<file path="config.mk">
export PLATFORM = asap7
export DESIGN_NAME = spi_adc_sequencer
export DESIGN_NICKNAME = d
export VERILOG_FILES = /design/src/rtl/spi_seq_pkg.sv /design/src/rtl/seq_timeout_counter.sv /design/src/rtl/spi_adc_sequencer.sv
export SDC_FILE = /design/constraint.sdc
export NUM_CORES = 1
export LEC_CHECK = 0
export BUFFER_PORTS_ARGS = -buffer_cell BUFx2_ASAP7_75t_R
export CAP_MARGIN = 20
export CORE_AREA = 1 1 14.9 8.2
export CORNER = BC
export DETAILED_ROUTE_END_ITERATION = 7
export DIE_AREA = 0 0 15.9 9.2
export PLACE_DENSITY_LB_ADDON = 0.25
export SLEW_MARGIN = 10
export SYNTH_ARGS = -nofsm -noshare
export SYNTH_HDL_FRONTEND = slang
export SYNTH_SLANG_ARGS = --single-unit
</file>
<file path="constraint.sdc">
# times in ps, capacitances in fF
create_clock -name clk -period 200 [get_ports clk]
set_input_delay 50 -clock clk [delete_from_list [all_inputs] [get_ports clk]]
set_output_delay 50 -clock clk [all_outputs]
set_load 5 [all_outputs]
</file>
<file path="src/rtl/spi_seq_pkg.sv">
// rtl/spi_seq_pkg.sv - shared state encoding, defaults and command builder
package spi_seq_pkg;

  typedef enum logic [2:0] {
    ST_IDLE,
    ST_LAUNCH,
    ST_XFER,
    ST_CAPTURE,
    ST_GAP,
    ST_NEXT
  } state_e;

  localparam int          DEF_NUM_CH       = 4;
  localparam logic [15:0] DEF_CMD_TEMPLATE = 16'h8000;
  localparam int          DEF_CH_SHIFT     = 10;
  localparam int          DEF_GAP_CYC      = 4;
  localparam int          DEF_TIMEOUT_CYC  = 1023;

  // Channel bits shifted past bit 15 fall off the 16-bit word.
  function automatic logic [15:0] build_cmd(input logic [15:0] tmpl,
                                            input logic [3:0]  ch,
                                            input int          shift);
    logic [15:0] ch_w;
    ch_w = {12'h000, ch};
    return tmpl | (ch_w << shift);
  endfunction

endpackage

</file>
<file path="src/rtl/seq_timeout_counter.sv">
// rtl/seq_timeout_counter.sv - clearable up-counter flagging its last count
module seq_timeout_counter #(
  parameter int TIMEOUT_CYC = 1023
) (
  input  logic clk,
  input  logic reset,
  input  logic clr_i,
  input  logic en_i,
  output logic tc_o
);

  // tc marks the final enabled cycle, so an enabled run lasts exactly TIMEOUT_CYC clocks.
  localparam logic [15:0] LAST = 16'(TIMEOUT_CYC - 1);

  logic [15:0] count_q;

  always_ff @(posedge clk or negedge reset) begin
    if (!reset) begin
      count_q <= '0;
    end else if (clr_i) begin
      count_q <= '0;
    end else if (en_i) begin
      count_q <= count_q + 16'd1;
    end
  end

  assign tc_o = (count_q == LAST);

endmodule

</file>
<file path="src/rtl/spi_adc_sequencer.sv">
// rtl/spi_adc_sequencer.sv - per-trigger multi-channel SPI frame sequencer
module spi_adc_sequencer
  import spi_seq_pkg::*;
#(
  parameter int          NUM_CH       = DEF_NUM_CH,
  parameter logic [15:0] CMD_TEMPLATE = DEF_CMD_TEMPLATE,
  parameter int          CH_SHIFT     = DEF_CH_SHIFT,
  parameter int          GAP_CYC      = DEF_GAP_CYC,
  parameter int          TIMEOUT_CYC  = DEF_TIMEOUT_CYC
) (
  input  logic        clk,
  input  logic        reset,
  input  logic        trigger,
  input  logic        clear_err,
  output logic        busy,
  output logic        start_transfer,
  output logic [15:0] data_to_tx,
  input  logic        cs,
  input  logic [15:0] data_rx,
  output logic        res_valid,
  output logic [3:0]  res_ch,
  output logic [15:0] res_data,
  output logic        frame_done,
  output logic        timeout_err,
  output logic        overrun_err
);

  localparam logic [3:0] LAST_CH = 4'(NUM_CH - 1);

  state_e      state_q;
  logic [3:0]  ch_q;
  logic        busy_q, start_q, res_valid_q, frame_done_q, tmo_err_q, ovr_err_q;
  logic [15:0] tx_q, res_data_q;
  logic [3:0]  res_ch_q;

  logic in_wait, tmo_clr, tmo_tc, gap_tc, tmo_set, ovr_set;

  // One counter guards both waits; it restarts when LAUNCH hands over to XFER.
  assign in_wait = (state_q == ST_LAUNCH) || (state_q == ST_XFER);
  assign tmo_clr = !in_wait || ((state_q == ST_LAUNCH) && !cs);
  assign tmo_set = tmo_tc && (((state_q == ST_LAUNCH) && cs) || ((state_q == ST_XFER) && !cs));
  assign ovr_set = trigger && (busy_q || frame_done_q);

  seq_timeout_counter #(.TIMEOUT_CYC(TIMEOUT_CYC)) u_tmo (
    .clk   (clk),
    .reset (reset),
    .clr_i (tmo_clr),
    .en_i  (in_wait),
    .tc_o  (tmo_tc)
  );

  seq_timeout_counter #(.TIMEOUT_CYC(GAP_CYC)) u_gap (
    .clk   (clk),
    .reset (reset),
    .clr_i (state_q != ST_GAP),
    .en_i  (state_q == ST_GAP),
    .tc_o  (gap_tc)
  );

  always_ff @(posedge clk or negedge reset) begin
    if (!reset) begin
      state_q      <= ST_IDLE;
      ch_q         <= '0;
      busy_q       <= 1'b0;
      start_q      <= 1'b0;
      tx_q         <= '0;
      res_valid_q  <= 1'b0;
      res_ch_q     <= '0;
      res_data_q   <= '0;
      frame_done_q <= 1'b0;
      tmo_err_q    <= 1'b0;
      ovr_err_q    <= 1'b0;
    end else begin
      res_valid_q  <= 1'b0;
      frame_done_q <= 1'b0;
      tmo_err_q    <= tmo_set || (tmo_err_q && !clear_err);
      ovr_err_q    <= ovr_set || (ovr_err_q && !clear_err);
      case (state_q)
        ST_IDLE: begin
          // A trigger landing on the frame_done pulse is an overrun, not a new frame.
          if (trigger && !frame_done_q) begin
            ch_q    <= '0;
            busy_q  <= 1'b1;
            start_q <= 1'b1;
            tx_q    <= build_cmd(CMD_TEMPLATE, 4'd0, CH_SHIFT);
            state_q <= ST_LAUNCH;
          end
        end
        ST_LAUNCH: begin
          if (!cs) begin
            start_q <= 1'b0;
            state_q <= ST_XFER;
          end else if (tmo_tc) begin
            start_q <= 1'b0;
            busy_q  <= 1'b0;
            state_q <= ST_IDLE;
          end
        end
        ST_XFER: begin
          if (cs) begin
            state_q <= ST_CAPTURE;
          end else if (tmo_tc) begin
            busy_q  <= 1'b0;
            state_q <= ST_IDLE;
          end
        end
        ST_CAPTURE: begin
          res_data_q  <= data_rx;
          res_ch_q    <= ch_q;
          res_valid_q <= 1'b1;
          state_q     <= (GAP_CYC == 0) ? ST_NEXT : ST_GAP;
        end
        ST_GAP: begin
          if (gap_tc) state_q <= ST_NEXT;
        end
        ST_NEXT: begin
          if (ch_q == LAST_CH) begin
            frame_done_q <= 1'b1;
            busy_q       <= 1'b0;
            state_q      <= ST_IDLE;
          end else begin
            ch_q    <= ch_q + 4'd1;
            start_q <= 1'b1;
            tx_q    <= build_cmd(CMD_TEMPLATE, ch_q + 4'd1, CH_SHIFT);
            state_q <= ST_LAUNCH;
          end
        end
        default: state_q <= ST_IDLE;
      endcase
    end
  end

  assign busy           = busy_q;
  assign start_transfer = start_q;
  assign data_to_tx     = tx_q;
  assign res_valid      = res_valid_q;
  assign res_ch         = res_ch_q;
  assign res_data       = res_data_q;
  assign frame_done     = frame_done_q;
  assign timeout_err    = tmo_err_q;
  assign overrun_err    = ovr_err_q;

endmodule

</file>
Word level (Yosys, flattened, before mapping). Index checks and enable logic that the tools add are counted.

Register bits: 81. Output and inout port bits: 42. Logic and storage cells: 90.

Add/sub/neg operators: 3. Eq/ne operators: 16. Mux-type cells: 30. Reductions and logical operators: 28.

Operators with widths (count): 16-bit 2-to-1 mux (6); 16-bit by 1-bit adder with 16-bit output, second input constant (2); 16-bit one-hot mux with 2 select lines (1); 3-bit one-hot mux with 6 select lines (1); 16-bit by 10-bit equality test with 1-bit output, second input constant (1); 16-bit by 2-bit equality test with 1-bit output, second input constant (1); 3-bit 2-to-1 mux (5); 1-bit 2-to-1 mux (12); 2-bit inequality test, second input constant (6); 1-bit logical AND (8); 4-bit 2-to-1 mux (2); 4-bit one-hot mux with 2 select lines (1); 3-bit by 2-bit equality test with 1-bit output, second input constant (2); 3-bit equality test, second input constant (2); 1-bit logical OR (6); 3-bit inequality test, second input constant (2); 2-bit nonzero test (3); 5-bit AND reduction (1); 4-bit by 1-bit adder with 4-bit output, second input constant (1); 4-bit by 2-bit equality test with 1-bit output, second input constant (1); 1-bit logical NOT (4); 1-bit one-hot mux with 4 select lines (1); 4-bit AND reduction (1); 4-bit nonzero test (1); 6 further kinds (6).

Depth between registers and ports, before layout. Gate-level depths: netlist (run 1).

Depth in word-level cells: 5. Depth in mapped cells: 7. Depth with buffers taken out: 5.

Modules after synthesis. From an unflattened synthesis (run 1), not the netlist that was laid out.

Cell total of the unflattened synthesis: 369. Area total of the unflattened synthesis: 53.100 µm².

Modules (own cells, without submodules): spi_adc_sequencer (times used 1, cells an instance 196, area each 27.017 µm², sequential area each 12.889 µm²); seq_timeout_counter at u_gap (times used 1, cells an instance 90, area each 13.282 µm², sequential area each 6.065 µm²); seq_timeout_counter at u_tmo (times used 1, cells an instance 83, area each 12.801 µm², sequential area each 6.065 µm²).

Worst setup path after synthesis (run 1). No wires, ideal clock.

Kind: register to register. From: register u_gap.count_q[0]. To: register u_gap.count_q[13]. Arrival time: 212.7 ps. Slack: -27.2 ps. Cell stages (with the launch flop): 6. Clock period less this slack: 227.2 ps. Cells stage by stage: DFFASRHQNx1 > OR5x1 > OR5x1 > OR3x1 > XOR2x2 > AND2x4.

Word-level cells in the longest chain between the ends: 3.

RTL lines: start, declared (RTL line seq_timeout_counter.sv:15) `logic [15:0] count_q;`; start signal, assigned (RTL line seq_timeout_counter.sv:23) `count_q <= count_q + 16'd1;`; 16-bit by 1-bit adder with 16-bit output (RTL line seq_timeout_counter.sv:23); 16-bit 2-to-1 mux (RTL line seq_timeout_counter.sv:22) `end else if (en_i) begin`; 16-bit 2-to-1 mux (RTL line seq_timeout_counter.sv:20) `end else if (clr_i) begin`.

Every way passes these cells. The select of a mux whose other input is x is not followed. A chain may end at the register's enable or synchronous reset.

Worst setup path in the final report (run 1).
From: register u_gap.count_q[4]. To: register u_gap.count_q[13].

Same word-level chain as after synthesis.

==> run_results.csv, run 1 <==
group,metric,value,unit
run_status,status,"finished with violations",
run_status,violated_checks,"setup timing",
worst_setup_path,slowest_delay,44,ps
sta,fin_crit,201,ps
worst_setup_path,worstSetupStartpoint,"u_gap.count_q[4]",
floorplanning,floorplan.initialDensity,48.8,%
cts,clock_sink_count,66,
placement,preCtsSetupSlack,0.821,ps
final_layout,final_layout_net_count,499,
sta,worst_setup_slack_final,-0.791,ps
worst_setup_path,rr_worst_depth,5,
routing,via_count,3386,
synth,netlist_instances,326,
final_layout,design_area,59.1,sq um
pwr,power.internal,1.06,mW
cts,hold_buffers,0,
floorplanning,fp.dieW,15.9,um
worst_setup_path,cp.buffers_inverters,0,
synth,seq_area_frac_synth,52.8,%
worst_setup_path,worstSetupEndpoint,"u_gap.count_q[13]",
sta,timing.slew.headroom,66.7,%
final_layout,antennaDiodeCount,0,
synth,synth.avg_cell_area,0.145,sq um
cts,tritoncts_clock_tree,"built",
worst_setup_path,reg_to_reg_slack_setup,-0.8,ps
routing,wl_m3,364,um
routing,drt_first_pass_iters,4,
sta,report.final.slew_viol_count,0,
synth,post-synth-top-count-cell,"DFFASRHQNx1_ASAP7_75t_R",
synth,ys.warnings.count,1,
final_layout,syn2layout_area_growth,24.8,%
pwr,clock_network_power_share,17.5,%
placement,place.gp.congestion,0.556,
sta,finalClockSkew,3.03,ps
sta,setup_total_negative_slack,-0.791,ps
routing,drt.antenna.violating_nets,0,
global_route,first_pass_grt_wire_length,1.44,mm
sta,finalSetupViolCount,1,
routing,post-route-drc-count,0,
routing,postRouteWirelength,889,um
synth,synthDistinctLibCells,26,
synth,yosys.area.top_type_share,52.8,%
sta,tightestPinTransition,106,ps
sta,rsz0062_at_grt,"yes",
placement,dpl_cell_area,57.3,sq um
worst_setup_path,critical_path_cell_count,5,
global_route,largest_net_degree_at_the_start_of_global_routing,67,
floorplanning,io-pin-count,63,
worst_setup_path,arrival,235,ps
worst_setup_path,critical_path.cell_chain,"OR5x1, OR5x1, OR3x1, XOR2x2, AND2x4",
worst_setup_path,crit_slowest_cell,"DFFASRHQNx1_ASAP7_75t_R",
global_route,globalRouteOverflowTotal,0,
cts,clkLatencyLatePin,47,ps
placement,hpwl,654,um
worst_setup_path,crit-reg2reg-launch,"u_gap.count_q[4]",
worst_setup_path,crit_fanout,3,
worst_setup_path,critical_path.most_common_cell,"OR5x1_ASAP7_75t_R",
worst_setup_path,worstSetupEndpointType,"flip-flop",
synth,synthTopCellsByArea,"DFFASRHQNx1_ASAP7_75t_R, AND3x1_ASAP7_75t_R, NAND2x1_ASAP7_75t_R, AO21x1_ASAP7_75t_R, NOR2x1_ASAP7_75t_R",
pwr,power.switching_fraction,43.3,%
sta,final.period_utilization,100,%
run,number_of_max_capacitance_violations_reported,0,
synth,number_of_synthesized_register_bits,66,
routing,routed-wl-m4,123,um
cts,clock_tree.htree_level_count,3,
pwr,power.switching,0.809,mW
synth,synth.cell_area,47.4,sq um
worst_setup_path,category_of_cells_accounting_for_the_largest_share_of_critical_path_delay,"simple AND/OR/NAND/NOR gates",
floorplanning,row_count,26,
worst_setup_path,critical_path_class,"reg -> reg",
floorplanning,fp.dieH,9.20,um
cts,clk_root_buffer_cell,"BUFx4_ASAP7_75t_R",
worst_setup_path,critical_path.startpoint_type,"flip-flop",
global_route,groute.usage.overall,7.65,%
pwr,power,1.87,mW
cts,cts_inserted_buffers,9,
synth,async_flop_share,100,%
pwr,seqPwrFrac,32.6,%
synth,synth.cells.most_frequent,"DFFASRHQNx1_ASAP7_75t_R, INVx1_ASAP7_75t_R, AND3x1_ASAP7_75t_R",
placement,io_buffer_count,51,
routing,routedLengthm2,374,um
routing,vias_per_cell,6.33,
sta,fin_hold_ws,13.6,ps
synth,synth_flop_cell,"DFFASRHQNx1_ASAP7_75t_R",
hold_path,min_path_type,"in -> reg",
synth,synthDominantAreaCellType,"DFFASRHQNx1_ASAP7_75t_R",
pwr,ir_worst_vdd,0.00954,V
pwr,p_comb_share,49.9,%
routing,highest-signal-layer,"M5",
cts,ctsLongestPathBuffers,2,
worst_setup_path,data_required_critical_path,234,ps
sta,hold_viol,0,
worst_setup_path,worst_r2r_endpoint,"u_gap.count_q[13]",
global_route,first_global_vias,2992,
pwr,leakagePower,29.2,nW
floorplanning,die_area,146,sq um
final_layout,final_layout_size_suffix_gt1_share,30.4,%
cts,clk_transition_reported_paths,18,ps
routing,drt-initial-drc-count,78,
routing,average_routed_wire_per_standard_cell,1.66,um
floorplanning,core-area,97.0,sq um
pwr,power_density,31600,nW/um^2
sta,timing.fmax,4.98,GHz
[per-layer routing]
metal	up-vias	GRT usage [%]
M7	-	0
M6	0	0
M5	0	2.19
M4	34	3.85
M3	214	12.0
M2	1841	20.1
M1	1297	-
[state kept, by name, summed over array words and instances, names as in the netlist, 2 cells and up]
register,count
res_data,16
u_gap.count_q,16
u_tmo.count_q,16
res_ch,4
ch_q,3
state_q,3
data_to_tx,2
[per-stage QoR]
step,utilization (%),instances
4_1_cts,60.7,532
3_5_place_dp,59.0,515
3_3_place_gp,59.0,515
2_1_floorplan,-,401
6_report,60.9,535
5_1_grt,60.9,535
[power groups by stage]
stage | clock network, mW | registers, mW | logic [mW]
CTS | 0.335 | 0.609 | 0.936
global placement | 0 | 0.618 | 0.925
floorplan | 0 | 0.622 | 0.711
global route | 0.349 | 0.615 | 0.974
finish | 0.328 | 0.609 | 0.933
detailed placement | 0 | 0.620 | 0.933
[worst min-delay path by stage]
stage / to / slack [ps] / startpoint / cells past startpoint
final: res_data[10] / 14 / data_rx[10] / 2
after global routing: res_data[10] / 10 / data_rx[10] / 2
after CTS: res_data[10] / 13 / data_rx[10] / 2
after detailed placement: start_transfer / 38 / start_transfer / 1
after global placement: busy / 38 / busy / 1
after floorplan: busy / 33 / reset / 0
[layout by cell type (no fill, tap or decap), types with 2 or more instances in the layout]
master,netlist,layout
AOI21x1_ASAP7_75t_R,3,3
BUFx3_ASAP7_75t_R,1,36
INVx3_ASAP7_75t_R,0,4
OR4x1_ASAP7_75t_R,7,6
OA21x2_ASAP7_75t_R,8,8
AND5x1_ASAP7_75t_R,4,4
OA211x2_ASAP7_75t_R,5,5
BUFx2_ASAP7_75t_R,22,52
OR5x1_ASAP7_75t_R,3,3
INVx5_ASAP7_75t_R,0,2
XOR2x2_ASAP7_75t_R,6,6
AO21x1_ASAP7_75t_R,24,24
DFFASRHQNx1_ASAP7_75t_R,66,66
BUFx6f_ASAP7_75t_R,0,2
BUFx4_ASAP7_75t_R,0,9
NAND2x1_ASAP7_75t_R,27,27
TIEHIx1_ASAP7_75t_R,1,66
OAI21x1_ASAP7_75t_R,11,11
AND2x2_ASAP7_75t_R,11,11
AND4x1_ASAP7_75t_R,5,5
TIELOx1_ASAP7_75t_R,1,11
OR3x1_ASAP7_75t_R,13,13
NOR2x1_ASAP7_75t_R,22,22
AND3x1_ASAP7_75t_R,32,32
INVx1_ASAP7_75t_R,40,40
OR2x2_ASAP7_75t_R,9,9
AO32x1_ASAP7_75t_R,2,2
[timing repair]
item | CTS | global route
pin swaps | 3 | 3
resized for setup | 0 | 0
setup buffers | 1 | 3
setup endpoints to repair | 1 | 3
cloned | 0 | 0
[final cells by class]
type / count / area, sq um
Inverter: 40 / 1.75
Clock buffer: 10 / 0.991
Clock inverter: 6 / 0.496
Tie cell: 77 / 3.37
Timing Repair Buffer: 89 / 7.16
Tap cell: 52 / 1.52
Sequential cell: 66 / 25.0
Fill cell: 513 / 37.9
Multi-Input combinational cell: 195 / 18.8
[logic make-up after synthesis]
kind of cell,synth area share [%]
flip-flops,52.8
XOR/XNOR,2.37
AND/OR/NAND/NOR,25.7
other,0.185
AO/OA/AOI/OAI,11.7
buffers and inverters,7.26
Power figures use the tool's default switching activity.
==> run 2, diff against run 1 <==
CAP_MARGIN = default   (was 20)
CORE_AREA = 1 1 18.9 10.2   (was 1 1 14.9 8.2)
DIE_AREA = 0 0 19.9 11.2   (was 0 0 15.9 9.2)
==> run 2 against run 1 <==
Net effect: the run still ends with setup timing unresolved; count of clock-buffer cells in the layout grew 5; utilization is 23 points lower; global-route usage shrank 2.5 points; largest power group unchanged; worst hold slack got worse by 1.8 ps; clock power grew 16%; sequential power is 0.7% lower; clock skew rose by 0.95 ps; first-iteration DRC count is 55% higher; cell count is 2.8% higher; total power is 2.3% higher.
==> run_results.csv, run 2 (same netlist as run 1, synthesis figures left out) <==
group,metric,value,unit
final_layout,mostFrequentLayoutCells,"DFFASRHQNx1_ASAP7_75t_R, TIEHIx1_ASAP7_75t_R, BUFx2_ASAP7_75t_R",
sta,finalClockSkew,3.98,ps
placement,preCtsSetupSlack,1.37,ps
cts,clk_transition_reported_paths,17,ps
routing,post-route-drc-count,0,
sta,report.final.slew_viol_count,0,
placement,place.gp.congestion,0.540,
final_layout,seq_area,25.0,sq um
cts,clk_root_buffer_cell,"BUFx4_ASAP7_75t_R",
pwr,power_density,31900,nW/um^2
worst_setup_path,critical_path.startpoint_type,"flip-flop",
cts,hold_buffers,0,
global_route,groute.usage.overall,5.10,%
final_layout,multi_input_comb_area,18.8,sq um
floorplanning,row_count,33,
worst_setup_path,category_of_cells_accounting_for_the_largest_share_of_critical_path_delay,"simple AND/OR/NAND/NOR gates",
routing,drt-initial-drc-count,121,
routing,wl_m3,410,um
final_layout,antennaDiodeCount,0,
floorplanning,die_area,223,sq um
cts,clkLatencyLatePin,47,ps
sta,hold_viol,0,
sta,rsz0062_at_grt,"yes",
sta,tightestPinTransition,83.5,ps
routing,drt.antenna.violating_nets,0,
floorplanning,fp.dieH,11.2,um
global_route,first_pass_grt_wire_length,1.43,mm
pwr,power,1.91,mW
final_layout,syn2layout_area_growth,26.6,%
hold_path,min_path_type,"in -> async",
worst_setup_path,reg_to_reg_slack_setup,-1,ps
floorplanning,core-area,159,sq um
run_status,status,"finished with violations",
worst_setup_path,slowest_delay,43,ps
sta,final.period_utilization,101,%
global_route,largest_net_degree_at_the_start_of_global_routing,29,
global_route,first_global_vias,3036,
final_layout,final.fill_count,796,
worst_setup_path,cp.buffers_inverters,0,
worst_setup_path,worst_r2r_endpoint,"u_gap.count_q[13]",
global_route,globalRouteOverflowTotal,0,
cts,cts_inserted_buffers,9,
worst_setup_path,crit_fanout,3,
floorplanning,floorplan.initialDensity,29.7,%
sta,fin_crit,201,ps
run_status,violated_checks,"setup timing",
placement,dpl_cell_area,58.0,sq um
final_layout,final_layout_net_count,500,
pwr,ir_worst_vdd,0.00671,V
cts,clock_sink_count,66,
placement,io_buffer_count,51,
worst_setup_path,critical_path.cell_chain,"OR5x1, OR5x1, OR3x1, XOR2x2, AND2x4",
run,number_of_max_capacitance_violations_reported,0,
cts,tritoncts_clock_tree,"built",
pwr,leakagePower,29.7,nW
final_layout,final_layout_size_suffix_gt1_share,30.6,%
routing,routedLengthm2,365,um
routing,routed-wl-m4,84,um
sta,timing.slew.headroom,73.9,%
worst_setup_path,rr_worst_depth,5,
routing,drt_first_pass_iters,4,
routing,average_routed_wire_per_standard_cell,1.62,um
floorplanning,fp.dieW,19.9,um
worst_setup_path,crit-reg2reg-launch,"u_gap.count_q[4]",
routing,via_count,3305,
worst_setup_path,critical_path.most_common_cell,"OR5x1_ASAP7_75t_R",
routing,vias_per_cell,6.01,
worst_setup_path,critical_path_class,"reg -> reg",
final_layout,design_area,60.0,sq um
worst_setup_path,data_required_critical_path,234,ps
sta,finalSetupViolCount,1,
sta,worst_setup_slack_final,-1.04,ps
worst_setup_path,arrival,235,ps
worst_setup_path,crit_slowest_cell,"DFFASRHQNx1_ASAP7_75t_R",
cts,clock_tree.htree_level_count,3,
routing,postRouteWirelength,893,um
sta,timing.fmax,4.97,GHz
placement,hpwl,662,um
cts,ctsLongestPathBuffers,2,
worst_setup_path,worstSetupEndpointType,"flip-flop",
floorplanning,io-pin-count,63,
run 2: cell count changes in the layout (fill, tap and decap cells not counted):
cell,before,now
INVx5_ASAP7_75t_R,2,0
BUFx8_ASAP7_75t_R,0,2
BUFx12_ASAP7_75t_R,0,1
BUFx3_ASAP7_75t_R,36,38
BUFx2_ASAP7_75t_R,52,53
INVx3_ASAP7_75t_R,4,1
run 2: how the worst max path moves through the flow:
stage | to | slack, ps | start | cells after the start
after floorplan | u_gap.count_q[13] | -25 | u_gap.count_q[0] | 5
after global placement | u_gap.count_q[13] | 3 | u_gap.count_q[4] | 5
after detailed placement | u_gap.count_q[13] | 1 | u_gap.count_q[4] | 5
after CTS | u_gap.count_q[13] | -1 | u_gap.count_q[4] | 5
after global routing | u_gap.count_q[13] | -6 | u_gap.count_q[4] | 5
final | u_gap.count_q[13] | -1 | u_gap.count_q[4] | 5
run 2: repair_timing:
item | CTS | global route
setup endpoints to repair | 1 | 3
resized for setup | 0 | 1
pin swaps | 0 | 1
setup buffers | 0 | 2
run 2: cell type report:
type	count	share of cell area (%)
timing repair buffer	90	12.1
tie	77	5.62
tap	66	3.21
inverter	40	2.92
sequential	66	41.7
clock inverter	1	0.122
multi-input combinational	195	31.4
clock buffer	15	2.87
run 2: report_power, final:
group	switching [mW]	internal, mW
Clock	0.173	0.207
Sequential	0.0721	0.533
Combinational	0.532	0.396
run 2: per-layer routing:
layer	vias to the layer above	GRT usage [%]	part of all wire, %
M7	-	0	0
M6	0	0	0
M5	0	1.70	3.7
M4	43	2.75	9.4
M3	141	9.32	46
M2	1822	11.4	41
M1	1299	-	-
run 2: per-stage QoR:
step | setup TNS (ps) | util (%) | cells | hold slack [ps]
2_1_floorplan | -53.4 | - | 401 | 33.1
3_3_place_gp | 0 | 36.4 | 532 | 37.6
3_5_place_dp | 0 | 36.4 | 532 | 37.6
4_1_cts | -1.28 | 37.5 | 548 | 13.4
5_1_grt | -6.08 | 37.6 | 550 | 11.7
6_report | -1.04 | 37.6 | 550 | 11.8
